===== config.mk =====
export PLATFORM = ihp-sg13g2
export DESIGN_NAME = divider
export DESIGN_NICKNAME = d
export VERILOG_FILES = /design/src/rtl/divider.sv
export SDC_FILE = /design/constraint.sdc
export NUM_CORES = 1
export LEC_CHECK = 0
export ABC_AREA = 0
export BUFFER_PORTS_ARGS = -buffer_cell sg13g2_buf_4
export CAP_MARGIN = 20
export CORE_ASPECT_RATIO = 1.75
export CORE_MARGIN = 17
export CORE_UTILIZATION = 58
export CTS_CLUSTER_SIZE = 5
export DETAILED_ROUTE_END_ITERATION = 8
export HOLD_SLACK_MARGIN = 0.02
export MAX_ROUTING_LAYER = Metal4
export PLACE_DENSITY = 0.86
export SYNTH_ARGS = -nofsm -noshare
export SYNTH_HDL_FRONTEND = slang
export SYNTH_SLANG_ARGS = --single-unit

===== constraint.sdc =====
create_clock -name clk_i -period 1.8 [get_ports clk_i]
set_input_delay 0.18 -clock clk_i [delete_from_list [all_inputs] [get_ports clk_i]]
set_output_delay 0.18 -clock clk_i [all_outputs]
set_load 0.1 [all_outputs]

===== src/rtl/divider.sv =====
// ----------------------------------------------------------------------------
// divider
//
// Sequential unsigned integer divider using a restoring shift-subtract
// algorithm, one quotient bit per clock. Operands arrive on a valid/ready
// handshake. The result is held on a second valid/ready handshake until
// downstream consumes it. A zero divisor skips the iteration and returns
// quotient = all ones, remainder = dividend, with div_by_zero_o set.
//
// Parameters
//   width_p        operand / quotient / remainder width (>= 2)
//
// Ports
//   clk_i          clock, rising edge
//   reset_n_i      asynchronous active-low reset
//   valid_i        operand pair on dividend_i / divisor_i is valid
//   ready_o        divider is idle and can accept an operand pair
//   dividend_i     unsigned dividend
//   divisor_i      unsigned divisor
//   valid_o        quotient_o / remainder_o / div_by_zero_o are valid
//   ready_i        downstream consumes the result
//   quotient_o     unsigned quotient
//   remainder_o    unsigned remainder
//   div_by_zero_o  result came from a zero divisor
// ----------------------------------------------------------------------------
module divider #(
    parameter int width_p = 16
) (
    input  logic               clk_i,
    input  logic               reset_n_i,
    input  logic               valid_i,
    output logic               ready_o,
    input  logic [width_p-1:0] dividend_i,
    input  logic [width_p-1:0] divisor_i,
    output logic               valid_o,
    input  logic               ready_i,
    output logic [width_p-1:0] quotient_o,
    output logic [width_p-1:0] remainder_o,
    output logic               div_by_zero_o
);

    localparam int count_w = $clog2(width_p + 1);

    typedef enum logic [1:0] {
        IDLE,
        BUSY,
        DONE
    } state_t;

    state_t               state_q;
    state_t               state_d;

    // quot_q starts out holding the dividend; each iteration shifts its MSB
    // out into the trial value and shifts a quotient bit in at the LSB, so
    // after width_p iterations it holds the complete quotient.
    logic [width_p-1:0]   quot_q;
    logic [width_p-1:0]   rem_q;
    logic [width_p-1:0]   divisor_q;
    logic [count_w-1:0]   count_q;
    logic                 dbz_q;

    logic [width_p:0]     trial;
    logic [width_p-1:0]   diff;
    logic                 trial_ge;
    logic                 last_iter;

    // Trial value is one bit wider than the operands so the shifted
    // remainder can never overflow. The true difference always fits in
    // width_p bits whenever it is used, because remainder < divisor.
    assign trial     = {rem_q, quot_q[width_p-1]};
    assign trial_ge  = (trial >= {1'b0, divisor_q});
    assign diff      = trial[width_p-1:0] - divisor_q;
    assign last_iter = (count_q == count_w'(1));

    // State register.
    always_ff @(posedge clk_i or negedge reset_n_i) begin
        if (!reset_n_i) begin
            state_q <= IDLE;
        end else begin
            state_q <= state_d;
        end
    end

    // Next-state logic. A zero divisor jumps straight to DONE. DONE only
    // returns to IDLE, so a new pair can never be taken on the same edge
    // that the result is consumed.
    always_comb begin
        state_d = state_q;
        case (state_q)
            IDLE: begin
                if (valid_i) begin
                    state_d = (divisor_i == '0) ? DONE : BUSY;
                end
            end
            BUSY: begin
                if (last_iter) begin
                    state_d = DONE;
                end
            end
            DONE: begin
                if (ready_i) begin
                    state_d = IDLE;
                end
            end
            default: state_d = IDLE;
        endcase
    end

    // Datapath. Operands are captured only in IDLE, so anything on the
    // input bus during BUSY or DONE is ignored. Registers are left alone
    // in DONE, which keeps the result stable under backpressure.
    always_ff @(posedge clk_i or negedge reset_n_i) begin
        if (!reset_n_i) begin
            quot_q    <= '0;
            rem_q     <= '0;
            divisor_q <= '0;
            count_q   <= '0;
            dbz_q     <= 1'b0;
        end else begin
            case (state_q)
                IDLE: begin
                    if (valid_i) begin
                        divisor_q <= divisor_i;
                        count_q   <= count_w'(width_p);
                        if (divisor_i == '0) begin
                            quot_q <= '1;
                            rem_q  <= dividend_i;
                            dbz_q  <= 1'b1;
                        end else begin
                            quot_q <= dividend_i;
                            rem_q  <= '0;
                            dbz_q  <= 1'b0;
                        end
                    end
                end
                BUSY: begin
                    quot_q  <= {quot_q[width_p-2:0], trial_ge};
                    rem_q   <= trial_ge ? diff : trial[width_p-1:0];
                    count_q <= count_q - count_w'(1);
                end
                default: begin
                end
            endcase
        end
    end

    // ready_o is gated by reset so it reads 0 while reset is held.
    assign ready_o       = (state_q == IDLE) && reset_n_i;
    assign valid_o       = (state_q == DONE);
    assign quotient_o    = quot_q;
    assign remainder_o   = rem_q;
    assign div_by_zero_o = dbz_q;

endmodule

======== After elaboration in Yosys (flattened, before gate mapping) ========
Index checks and enable logic that the tools add are counted.
cells by class
  magnitude comparators ................... 1
  multiplexer cells ....................... 15
  add/subtract/negate cells ............... 2
  eq/ne operators ......................... 6
  reduce and logical (&&, ||, !) cells .... 7
operators with widths
  operator             number
  $mux 16              5
  $pmux 16 s2          2
  $ge 17x16->1         1
  $logic_not 16->1     1
  $sub 16x16->16       1
  $pmux 5 s2           1
  $mux 2               4
  $pmux 2 s3           1
  $eq 5x1->1 const B   1
  $mux 5               1
  $sub 5x1->5 const B  1
  $ne 2x2->1 const B   2
  $reduce_and 2->1     2
  $reduce_and 3->1     1
  $eq 2x1->1 const B   1
  $eq 2x2->1 const B   1
  $logic_not 2->1      1
  $ne 2x1->1 const B   1
  $reduce_bool 2->1    1
  $logic_and 1x1->1    1
  $mux 1               1
word-level totals
  logic and storage cells ................. 37
  output and inout bits ................... 35
  flip-flop bits (word level) ............. 56
  bits of input ports ..................... 36

======== Logic depth before layout (Yosys ltp) ========
Gate-level depths: netlist (run 1).
  depth after elaboration ................. 4
  mapped depth ............................ 13
  mapped depth without buffers ............ 9

======== Worst setup path after synthesis (run 1) ========
Ideal clock, no wire load.
  path type ............................... register to register
  start point ............................. reg rem_q[3] (netlist: remainder_o[3])
  end point ............................... reg rem_q[4] (netlist: remainder_o[4])
  path slack .............................. -0.219 ns
  stages on the path, launching flop included .. 12
  buffers on the path ..................... 2
  clock period less this slack ............ 2.019 ns
  library setup time ...................... 0.127 ns
  required time ........................... 1.673 ns
  data arrival time ....................... 1.892 ns
  cell sequence ........................... dfrbpq_1 buf_16 nor2b_2 a221oi_1 a221oi_1 a22oi_1 nand4_1 nand4_1 buf_4 or3_1 a21o_1 a22oi_1
on the way
  longest elaborated chain between the ends .. 3
  elaborated cells on any way between the ends .. 4
  those cells by class .................... 1 x add/sub; 1 x order compare; 2 x mux
RTL lines
  element                                                line    source
  start: declaration                                     57      logic [width_p-1:0] rem_q;
  start signal: assignment                               127     rem_q <= dividend_i;
  start signal: assignment                               138     rem_q <= trial_ge ? diff : trial[width_p-1:0];
  $sub 16x16->16 / $ge 17x16->1 (equally long branches)  72, 71
  $mux 16 (*)                                            138
  $pmux 16 s2 (*)                                        120     case (state_q)
Mark *: on every way between the ends. The rest lies on a longest branch, timed or not.
A chain may end at the register's enable or synchronous reset.

======== Worst setup path after layout (run 1) ========
  start point ............................. reg quot_q[15] (netlist: quotient_o[15])
  end point ............................... reg rem_q[8] (netlist: remainder_o[8])
on the way
  longest elaborated chain between the ends .. 3
  elaborated cells on any way between the ends .. 4
  those cells by class .................... 1 x add/sub; 1 x order compare; 2 x mux
RTL lines
  element                                                line    source
  start: declaration                                     56      logic [width_p-1:0] quot_q;
  start signal: assignment                               130     quot_q <= dividend_i;
  start signal: assignment                               137     quot_q <= {quot_q[width_p-2:0], trial_ge};
  $sub 16x16->16 / $ge 17x16->1 (equally long branches)  72, 71
  $mux 16 (*)                                            138
  $pmux 16 s2 (*)                                        120
Marks and branches as above.

==> impl_metrics.toml, run 1 <==
[critical_path]
startpoint_type = "flop"
critPathLaunch = "quotient_o[15]$_DFFE_PN0P_"
crit_path_end_kind = "flop"
crit_chain = "nand2b_2, a221oi_1, buf_2, nor3_2, o21ai_1, nand4_1, nand4_1, buf_4, buf_4, nor4_1, nor4_2, nand3_1"
r2r-start = "quotient_o[15]$_DFFE_PN0P_"
worstPathMaxFanout = 8
crit_type = "flop to flop"
crit_path_end = "remainder_o[8]$_DFFE_PN0P_"
arrival_ns = 1.83
r2r_end = "remainder_o[8]$_DFFE_PN0P_"
rrSetupSlack_ns = 0.02
rr_worst_depth = 12
slowest_delay_ns = 0.21
cp_slowest_cell = "dfrbpq_2"
required_ns = 1.86

[yosys]
synth_most_common_cell = "dfrbpq_1"
yosysSeqAreaShare = 0.404
synth.largest_area_cell = "dfrbpq_1"
synth_cells = 456
synth_seq_cells = 56
yosys-top-cells-area = "dfrbpq_1, nor3_1, o21ai_1"
synth_area_sq_um = 6800
synth_fp_nets = 492
syn_area_per_cell_sq_um = 14.9
ys.flop_type = "dfrbpq_1"
yosys_warnings = 1
ys_top_cells_by_count = "dfrbpq_1, nor3_1, o21ai_1, nor2_1, nand2_1"
synth_top_area_frac = 0.404
synth_cell_types = 36

[clock_network]
clk_path_buf_depth = 2
cts_made_buffers = 9
htreeDepth = 3
clkSinkCount = 56
holdBufCountCts = 0
cts_tree = "done"
clk_latency_ns = 0.18
root_buffer = "buf_8"
cts.clk_slew.worst_paths_ns = 0.03

[layout]
layout-drive-gt1-share = 0.201
n_fill_cell = 552
fin_nets = 604
areaGrowthSynthToFinish_pct = 21.2
seqCellArea_sq_um = 2760
antenna_cells = 0
multi_input_area_sq_um = 3550

[sta]
hold_viol_final = 0
fin_ws_ns = 0.0243
rsz0062_at_grt = "true"
slew-limit-headroom = 0.877
drv_fanout = 0
finClkSkew_ns = 0.00471
whs_ns = 0.168
fin_crit_sh = 0.987
tightest_slew_ns = 0.307
setup_viol = 0
fmax_ghz = 0.563
report.final.slew_viol_count = 0
min_period_ns = 1.78
tns_ns = 0

[placement]
gp_congestion = 0.654
port_buffers = 70
place_hpwl_um = 12600
post-place-ws_ns = 0.0260

[power_and_ir_drop]
internal-power_w = 0.00481
total_power_w = 0.00863
cellPowerDensity_nw_per_um2 = 1050
swShare = 0.442
peakVddDrop_v = 0.0113
clockPowerShare = 0.084
comb_power_share = 0.572
power.leakage_nw = 246
p_switching_w = 0.00382
p_seq_frac = 0.343

[die]
io_pins = 71
rows = 37
die_h_um = 177
core_sq_um = 11300
chipWidth_um = 116
die_area_sq_um = 20500
tap-cell-count = 0
start_util = 0.599

[grt]
grt_first_pass_wirelength_um = 24400
grt_pass1_vias = 3782
grt_util_metal2 = 0.300
grtUsagemetal3 = 0.131
grt_max_degree = 9
metal4_usage = 0.0171
busiest_layer = "Metal2"
antenna_found_initial = 0
grt_usage = 0.147
grt_overflow = 0

[detailed_routing]
drt-pass1-iter-count = 4
via_per_inst = 6.80
drtIter0Drc = 269
drc_errors = 0
detail_route.wl_per_cell_um = 27.1
drt.antenna.violating_nets = 0
wl_um = 15500
vias = 3894

[hold_path]
hold_class = "input pin to flop"
hold-path-cell-count = 3

[outcome]
status = "complete, no violations"

[run]
cap_violations = 0
==> cell families (layout without fill, tap and decap cells) <==
family / count (synthesis) / count (layout) / synth area share
compound gates: 105 / 105 / 0.162
xor+xnor: 19 / 19 / 0.0406
buf+inv: 56 / 173 / 0.0761
flops: 56 / 56 / 0.404
mux: 11 / 11 / 0.0294
simple gates: 209 / 209 / 0.289
==> cells in the final DEF, fill, tap and decap left out, types with 11 or more instances in the layout <==
cell,instances
o21ai_1,43
mux2_1,11
nand2b_1,21
nor3_1,43
inv_1,18
nor2_1,38
nor2b_1,13
xnor2_1,15
buf_1,64
a21o_1,19
a22oi_1,16
a21oi_1,18
dfrbpq_1,45
nand2_1,26
dfrbpq_2,11
buf_4,72
==> critical path: cells and delay by family, from the launching register on <==
| kind | cells | cell delay, ns |
|---|---|---|
| AOI/OAI and AO/OA | 2 | 0.32 |
| buffers and inverters | 3 | 0.36 |
| DFF | 1 | 0.21 |
| and+or+nand+nor | 7 | 0.77 |
==> metrics by stage <==
stage,cells,utilization,cell area [sq um]
finish,573,0.726,8240
floorplan,456,-,6810
detailed placement,549,0.694,7870
global route,573,0.726,8240
global placement,549,0.694,7870
CTS,565,0.717,8140
==> layer usage <==
layer,routed length [um],part of all wire
Metal5,0,0
Metal4,1430,0.092
Metal3,5850,0.38
Metal2,8250,0.53
==> power by group through the flow <==
stage,clock network (W),registers (W),logic [W]
after global routing,0.000777,0.00303,0.00530
after CTS,0.000737,0.00296,0.00479
after global placement,0,0.00294,0.00465
after detailed placement,0,0.00297,0.00476
final,0.000726,0.00296,0.00494
after floorplan,0,0.00392,0.00269
==> layout make-up <==
| type | instances | area share |
|---|---|---|
| Inverter | 19 | 0.0128 |
| Sequential cell | 56 | 0.335 |
| Multi-Input combinational cell | 344 | 0.431 |
| Clock buffer | 16 | 0.0319 |
| Timing Repair Buffer | 138 | 0.189 |
==> worst min-delay path by stage <==
stage / start / to / slack [ns]
floorplan: count_q[4]$_DFFE_PN0P_ / count_q[4]$_DFFE_PN0P_ / 0.27
global placement: count_q[4]$_DFFE_PN0P_ / count_q[4]$_DFFE_PN0P_ / 0.30
detailed placement: div_by_zero_o$_DFFE_PN0P_ / div_by_zero_o$_DFFE_PN0P_ / 0.31
CTS: divisor_i[5] / divisor_q[5]$_DFFE_PN0P_ / 0.15
global route: reset_n_i / quotient_o[14]$_DFFE_PN0P_ / 0.16
finish: divisor_i[5] / divisor_q[5]$_DFFE_PN0P_ / 0.17
==> flip-flops by register name (all words and copies together), names as in the netlist <==
register,cells
remainder_o,16
div_by_zero_o,1
divisor_q,16
state_q,2
quotient_o,16
count_q,5
==> repair_timing <==
action | CTS | global route
resized for setup | 0 | 9
setup buffers | 0 | 8
endpoints found under the setup margin | 0 | 17
Note: power is estimated with default switching activity, not from simulation.
==> run 2: changes to the inputs <==
--- a/config.mk
+++ b/config.mk
@@ -8,7 +8,7 @@
 export ABC_AREA = 0
 export BUFFER_PORTS_ARGS = -buffer_cell sg13g2_buf_4
 export CAP_MARGIN = 20
-export CORE_ASPECT_RATIO = 1.75
+export CORE_ASPECT_RATIO = 1.2
 export CORE_MARGIN = 17
 export CORE_UTILIZATION = 58
 export CTS_CLUSTER_SIZE = 5
==> run 2 against run 1 <==
Effect of this change: clock skew is 0.0050 ns higher; wire length is 5.0% lower; register-to-register slack better by 0.04 ns; count of clock-buffer cells in the layout stayed put; combinational power is 3% lower.
==> impl_metrics.toml, run 2 (synthesis results as in run 1) <==
[sta]
fin_crit_sh = 0.964
min_period_ns = 1.74
slew-limit-headroom = 0.861
report.final.slew_viol_count = 0
fmax_ghz = 0.576
finClkSkew_ns = 0.00975
drv_fanout = 0
setup_viol = 0
hold_viol_final = 0
rsz0062_at_grt = "true"
tightest_slew_ns = 0.349

[power_and_ir_drop]
swShare = 0.450
total_power_w = 0.00829
p_switching_w = 0.00373
clockPowerShare = 0.063
comb_power_share = 0.578
p_seq_frac = 0.359
peakVddDrop_v = 0.0101
power.leakage_nw = 249
internal-power_w = 0.00456
cellPowerDensity_nw_per_um2 = 1030

[clock_network]
clk_latency_ns = 0.25
cts.clk_slew.worst_paths_ns = 0.06
cts_tree = "done"
clkSinkCount = 56
cts_made_buffers = 9
clk_path_buf_depth = 2
holdBufCountCts = 0
htreeDepth = 3
root_buffer = "buf_4"

[critical_path]
r2r_end = "remainder_o[8]$_DFFE_PN0P_"
required_ns = 1.94
arrival_ns = 1.87
slowest_delay_ns = 0.22
crit_path_end_kind = "flop"
crit_chain = "nor2b_2, a221oi_1, a21o_1, buf_1, nor3_1, nor4_2, o21ai_1, buf_1, nor4_1, nor4_2, nand3_1"
rrSetupSlack_ns = 0.06
crit_family = "simple AND/OR/NAND/NOR gates"
cp_slowest_cell = "dfrbpq_1"
crit_type = "flop to flop"
worstPathMaxFanout = 5
r2r-start = "divisor_q[0]$_DFFE_PN0P_"
startpoint_type = "flop"
critPathBufInv = 2
rr_worst_depth = 11

[placement]
place_area_sq_um = 7820
port_buffers = 70
gp_congestion = 0.614
place_hpwl_um = 11900

[layout]
multi_input_area_sq_um = 3570
antenna_cells = 0
n_fill_cell = 518
final_common_cell = "buf_4"
finalInstanceArea_sq_um = 8070
layout_common_cells = "buf_4, buf_1, dfrbpq_1"
areaGrowthSynthToFinish_pct = 18.6
layout-drive-gt1-share = 0.196
seqCellArea_sq_um = 2760
fin_nets = 593

[detailed_routing]
via_per_inst = 6.76
wl_um = 14800
detail_route.wl_per_cell_um = 26.3
wl_metal2_um = 7490
wl_metal3_um = 6420
drt.antenna.violating_nets = 0
drtIter0Drc = 275
metal4WireLength_um = 850
drt-pass1-iter-count = 5
vias = 3800
drc_errors = 0

[die]
io_pins = 71
rows = 30
die_area_sq_um = 20300
start_util = 0.609
die_h_um = 153
tap-cell-count = 0
chipWidth_um = 133
core_sq_um = 11200

[hold_path]
holdPathEnd = "divisor_q[7]$_DFFE_PN0P_"
min_from = "divisor_i[7]"
hold-path-cell-count = 3
hold_class = "input pin to flop"

[run]
cap_violations = 0

[grt]
grt_pass1_vias = 3719
grt_overflow = 0
grt_usage = 0.141
grt_max_degree = 9
grt_first_pass_wirelength_um = 23600
antenna_found_initial = 0

[outcome]
status = "complete, no violations"
[run 2: cell types whose count changed in the layout (fill, tap and decap cells not counted), sizes merged]
cell,change
buf,-11
[run 2: worst max path at each step]
stage,startpoint,end,cells after the start
after floorplan,remainder_o[3]$_DFFE_PN0P_,remainder_o[4]$_DFFE_PN0P_,11
after global placement,quotient_o[15]$_DFFE_PN0P_,remainder_o[8]$_DFFE_PN0P_,10
after detailed placement,divisor_q[0]$_DFFE_PN0P_,remainder_o[8]$_DFFE_PN0P_,10
after CTS,divisor_q[0]$_DFFE_PN0P_,remainder_o[8]$_DFFE_PN0P_,10
after global routing,divisor_q[0]$_DFFE_PN0P_,remainder_o[8]$_DFFE_PN0P_,11
final,divisor_q[0]$_DFFE_PN0P_,remainder_o[8]$_DFFE_PN0P_,11
[run 2: area by class of cell]
type,count,share of cell area
Inverter,19,0.0128
Timing Repair Buffer,127,0.180
Clock buffer,16,0.0225
Sequential cell,56,0.342
Multi-Input combinational cell,344,0.442
[run 2: timing repair]
| action | 4_1_cts | 5_1_grt |
|---|---|---|
| gates resized for setup | 0 | 8 |
| endpoints found under the setup margin | 0 | 13 |
| setup buffers | 0 | 4 |
[run 2: routing by layer]
metal,vias to the layer above,track usage,part of all wire
Metal1,1850,-,-
Metal2,1791,0.271,0.51
Metal3,159,0.151,0.43
Metal4,0,0,0.058
Metal5,-,-,0
[run 2: power by group through the flow]
stage / sequential (W) / clock (W) / combinational (W)
global placement: 0.00296 / 0 / 0.00458
global route: 0.00304 / 0.000586 / 0.00515
detailed placement: 0.00299 / 0 / 0.00469
CTS: 0.00297 / 0.000529 / 0.00470
finish: 0.00298 / 0.000521 / 0.00479
floorplan: 0.00392 / 0 / 0.00269
[run 2: worst reg2reg max path, stage by stage, from the launching register on]
cell and delay (ns):
dfrbpq_1 0.22, nor2b_2 0.16, a221oi_1 0.11, a21o_1 0.16
buf_1 0.12, nor3_1 0.19, nor4_2 0.09, o21ai_1 0.17
buf_1 0.12, nor4_1 0.05, nor4_2 0.13, nand3_1 0.09
[run 2: stage by stage]
step | setup slack [ns] | cells | utilization | setup TNS (ns) | hold WS (ns)
6_report | 0.0649 | 562 | 0.723 | 0 | 0.0876
4_1_cts | 0.0567 | 558 | 0.717 | 0 | 0.0786
3_5_place_dp | 0.0664 | 542 | 0.701 | 0 | 0.295
3_3_place_gp | 0.153 | 542 | 0.701 | 0 | 0.295
5_1_grt | -0.0257 | 562 | 0.723 | -0.0729 | 0.0522
2_1_floorplan | 0.00120 | 456 | - | 0 | 0.272
==> run 3: changes to the inputs <==
--- a/config.mk
+++ b/config.mk
@@ -5,7 +5,6 @@
 export SDC_FILE = /design/constraint.sdc
 export NUM_CORES = 1
 export LEC_CHECK = 0
-export ABC_AREA = 0
 export BUFFER_PORTS_ARGS = -buffer_cell sg13g2_buf_4
 export CAP_MARGIN = 20
 export CORE_ASPECT_RATIO = 1.2
==> constraint.sdc (replaced) <==
create_clock -name clk_i -period 1.8 [get_ports clk_i]
set_input_delay 0.36 -clock clk_i [delete_from_list [all_inputs] [get_ports clk_i]]
set_output_delay 0.36 -clock clk_i [all_outputs]
set_load 0.1 [all_outputs]
==> run 3 against run 2 <==
Effect of this change: combinational power up 2%; flip-flop and latch count unchanged; sequential power about the same; worst hold slack better by 0.18 ns; final area up 0.92%; largest cell class unchanged; global-route usage about the same.
==> impl_metrics.toml, run 3 (synthesis results as in run 1) <==
[power_and_ir_drop]
total_power_w = 0.00837
cellPowerDensity_nw_per_um2 = 1030
peakVddDrop_v = 0.00988
power.leakage_nw = 245

[clock_network]
cts.clk_slew.worst_paths_ns = 0.06
clk_path_buf_depth = 2
cts_tree = "done"
clk_latency_ns = 0.25
root_buffer = "buf_4"
holdBufCountCts = 0
cts_made_buffers = 9
clkSinkCount = 56
htreeDepth = 3

[sta]
setup_viol = 0
fmax_ghz = 0.574
fin_crit_sh = 0.968
report.final.slew_viol_count = 0
finClkSkew_ns = 0.0115
hold_viol_final = 0
tns_ns = 0
min_period_ns = 1.74
whs_ns = 0.268
tightest_slew_ns = 0.391
fin_ws_ns = 0.0583
drv_fanout = 0
slew-limit-headroom = 0.844

[detailed_routing]
wl_metal3_um = 6190
wl_metal2_um = 7760
drtIter0Drc = 271
vias = 3725
via_per_inst = 6.59
wl_um = 14800
detail_route.wl_per_cell_um = 26.3
drt-pass1-iter-count = 5
drt.antenna.violating_nets = 0
metal4WireLength_um = 887
drc_errors = 0

[critical_path]
arrival_ns = 1.86
crit_path_end_kind = "flop"
r2r-start = "divisor_q[0]$_DFFE_PN0P_"
rrSetupSlack_ns = 0.06
startpoint_type = "flop"
worstPathMaxFanout = 8
required_ns = 1.92
rr_worst_depth = 11
r2r_end = "remainder_o[8]$_DFFE_PN0P_"
crit_type = "flop to flop"

[die]
core_sq_um = 11200
start_util = 0.609
tap-cell-count = 0
rows = 30
chipWidth_um = 133
io_pins = 71
die_area_sq_um = 20300
die_h_um = 153

[layout]
antenna_cells = 0
finalInstanceArea_sq_um = 8140
fin_nets = 596
layout_common_cells = "buf_4, buf_1, dfrbpq_1"
layout-drive-gt1-share = 0.211
final_common_cell = "buf_4"
areaGrowthSynthToFinish_pct = 19.7
n_fill_cell = 510

[grt]
grt_usage = 0.142
grt_max_degree = 9
grt_first_pass_wirelength_um = 23800
grt_pass1_vias = 3802
antenna_found_initial = 0
grt_overflow = 0

[placement]
post-place-ws_ns = 0.0189
place_hpwl_um = 11800
place_area_sq_um = 7850
port_buffers = 70
gp_congestion = 0.618

[hold_path]
holdPathEnd = "divisor_q[7]$_DFFE_PN0P_"
hold-path-cell-count = 3
min_from = "divisor_i[7]"
hold_class = "input pin to flop"

[run]
cap_violations = 0

[outcome]
status = "complete, no violations"
-- run 3: changes by cell type in the layout (fill, tap and decap cells not counted), moves of 2 or more --
cell and delta:
dfrbpq_1 -2, dfrbpq_2 +2, buf_1 -4, buf_2 +5
-- run 3: per-layer routing --
| metal | track usage | vias up | part of all wire |
|---|---|---|---|
| Metal5 | - | - | 0 |
| Metal4 | 0.00295 | 0 | 0.060 |
| Metal3 | 0.149 | 148 | 0.42 |
| Metal2 | 0.272 | 1722 | 0.52 |
| Metal1 | - | 1855 | - |
-- run 3: area by class of cell --
type | count | area, sq um | area share
Multi-Input combinational cell | 344 | 3580 | 0.440
Sequential cell | 56 | 2760 | 0.340
Timing Repair Buffer | 130 | 1510 | 0.185
Clock buffer | 16 | 181 | 0.0223
Inverter | 19 | 103 | 0.0127
-- run 3: what timing repair did --
item                                    CTS  global route
setup buffers                             0             6
endpoints found under the setup margin    0            17
resized for setup                         0            11
-- run 3: how the worst max path moves through the flow --
stage	start	slack, ns	depth (start not counted)	end
finish	divisor_q[0]$_DFFE_PN0P_	0.06	11	remainder_o[8]$_DFFE_PN0P_
global route	divisor_q[2]$_DFFE_PN0P_	-0.05	12	remainder_o[14]$_DFFE_PN0P_
CTS	quotient_o[15]$_DFFE_PN0P_	0.001	11	remainder_o[1]$_DFFE_PN0P_
detailed placement	quotient_o[15]$_DFFE_PN0P_	0.02	11	remainder_o[1]$_DFFE_PN0P_
global placement	quotient_o[15]$_DFFE_PN0P_	0.14	11	remainder_o[1]$_DFFE_PN0P_
floorplan	remainder_o[3]$_DFFE_PN0P_	0.001	11	remainder_o[4]$_DFFE_PN0P_
-- run 3: worst max-delay path, cell delays in order (launching register included) --
cell and delay (ns):
dfrbpq_2 0.22, nor2b_2 0.16, and3_1 0.20, nor3_2 0.07
o21ai_1 0.11, buf_2 0.12, nand4_1 0.14, and4_1 0.17
buf_8 0.10, and3_1 0.09, nor4_2 0.15, nand3_1 0.09
-- run 3: stage by stage --
stage / cells / util
5_1_grt: 565 / 0.729
3_5_place_dp: 543 / 0.704
3_3_place_gp: 543 / 0.704
2_1_floorplan: 456 / -
6_report: 565 / 0.729
4_1_cts: 559 / 0.720
-- run 3: where the power goes --
group | internal, W | switching, W
Clock | 0.000228 | 0.000285
Combinational | 0.00183 | 0.00305
Sequential | 0.00255 | 0.000429
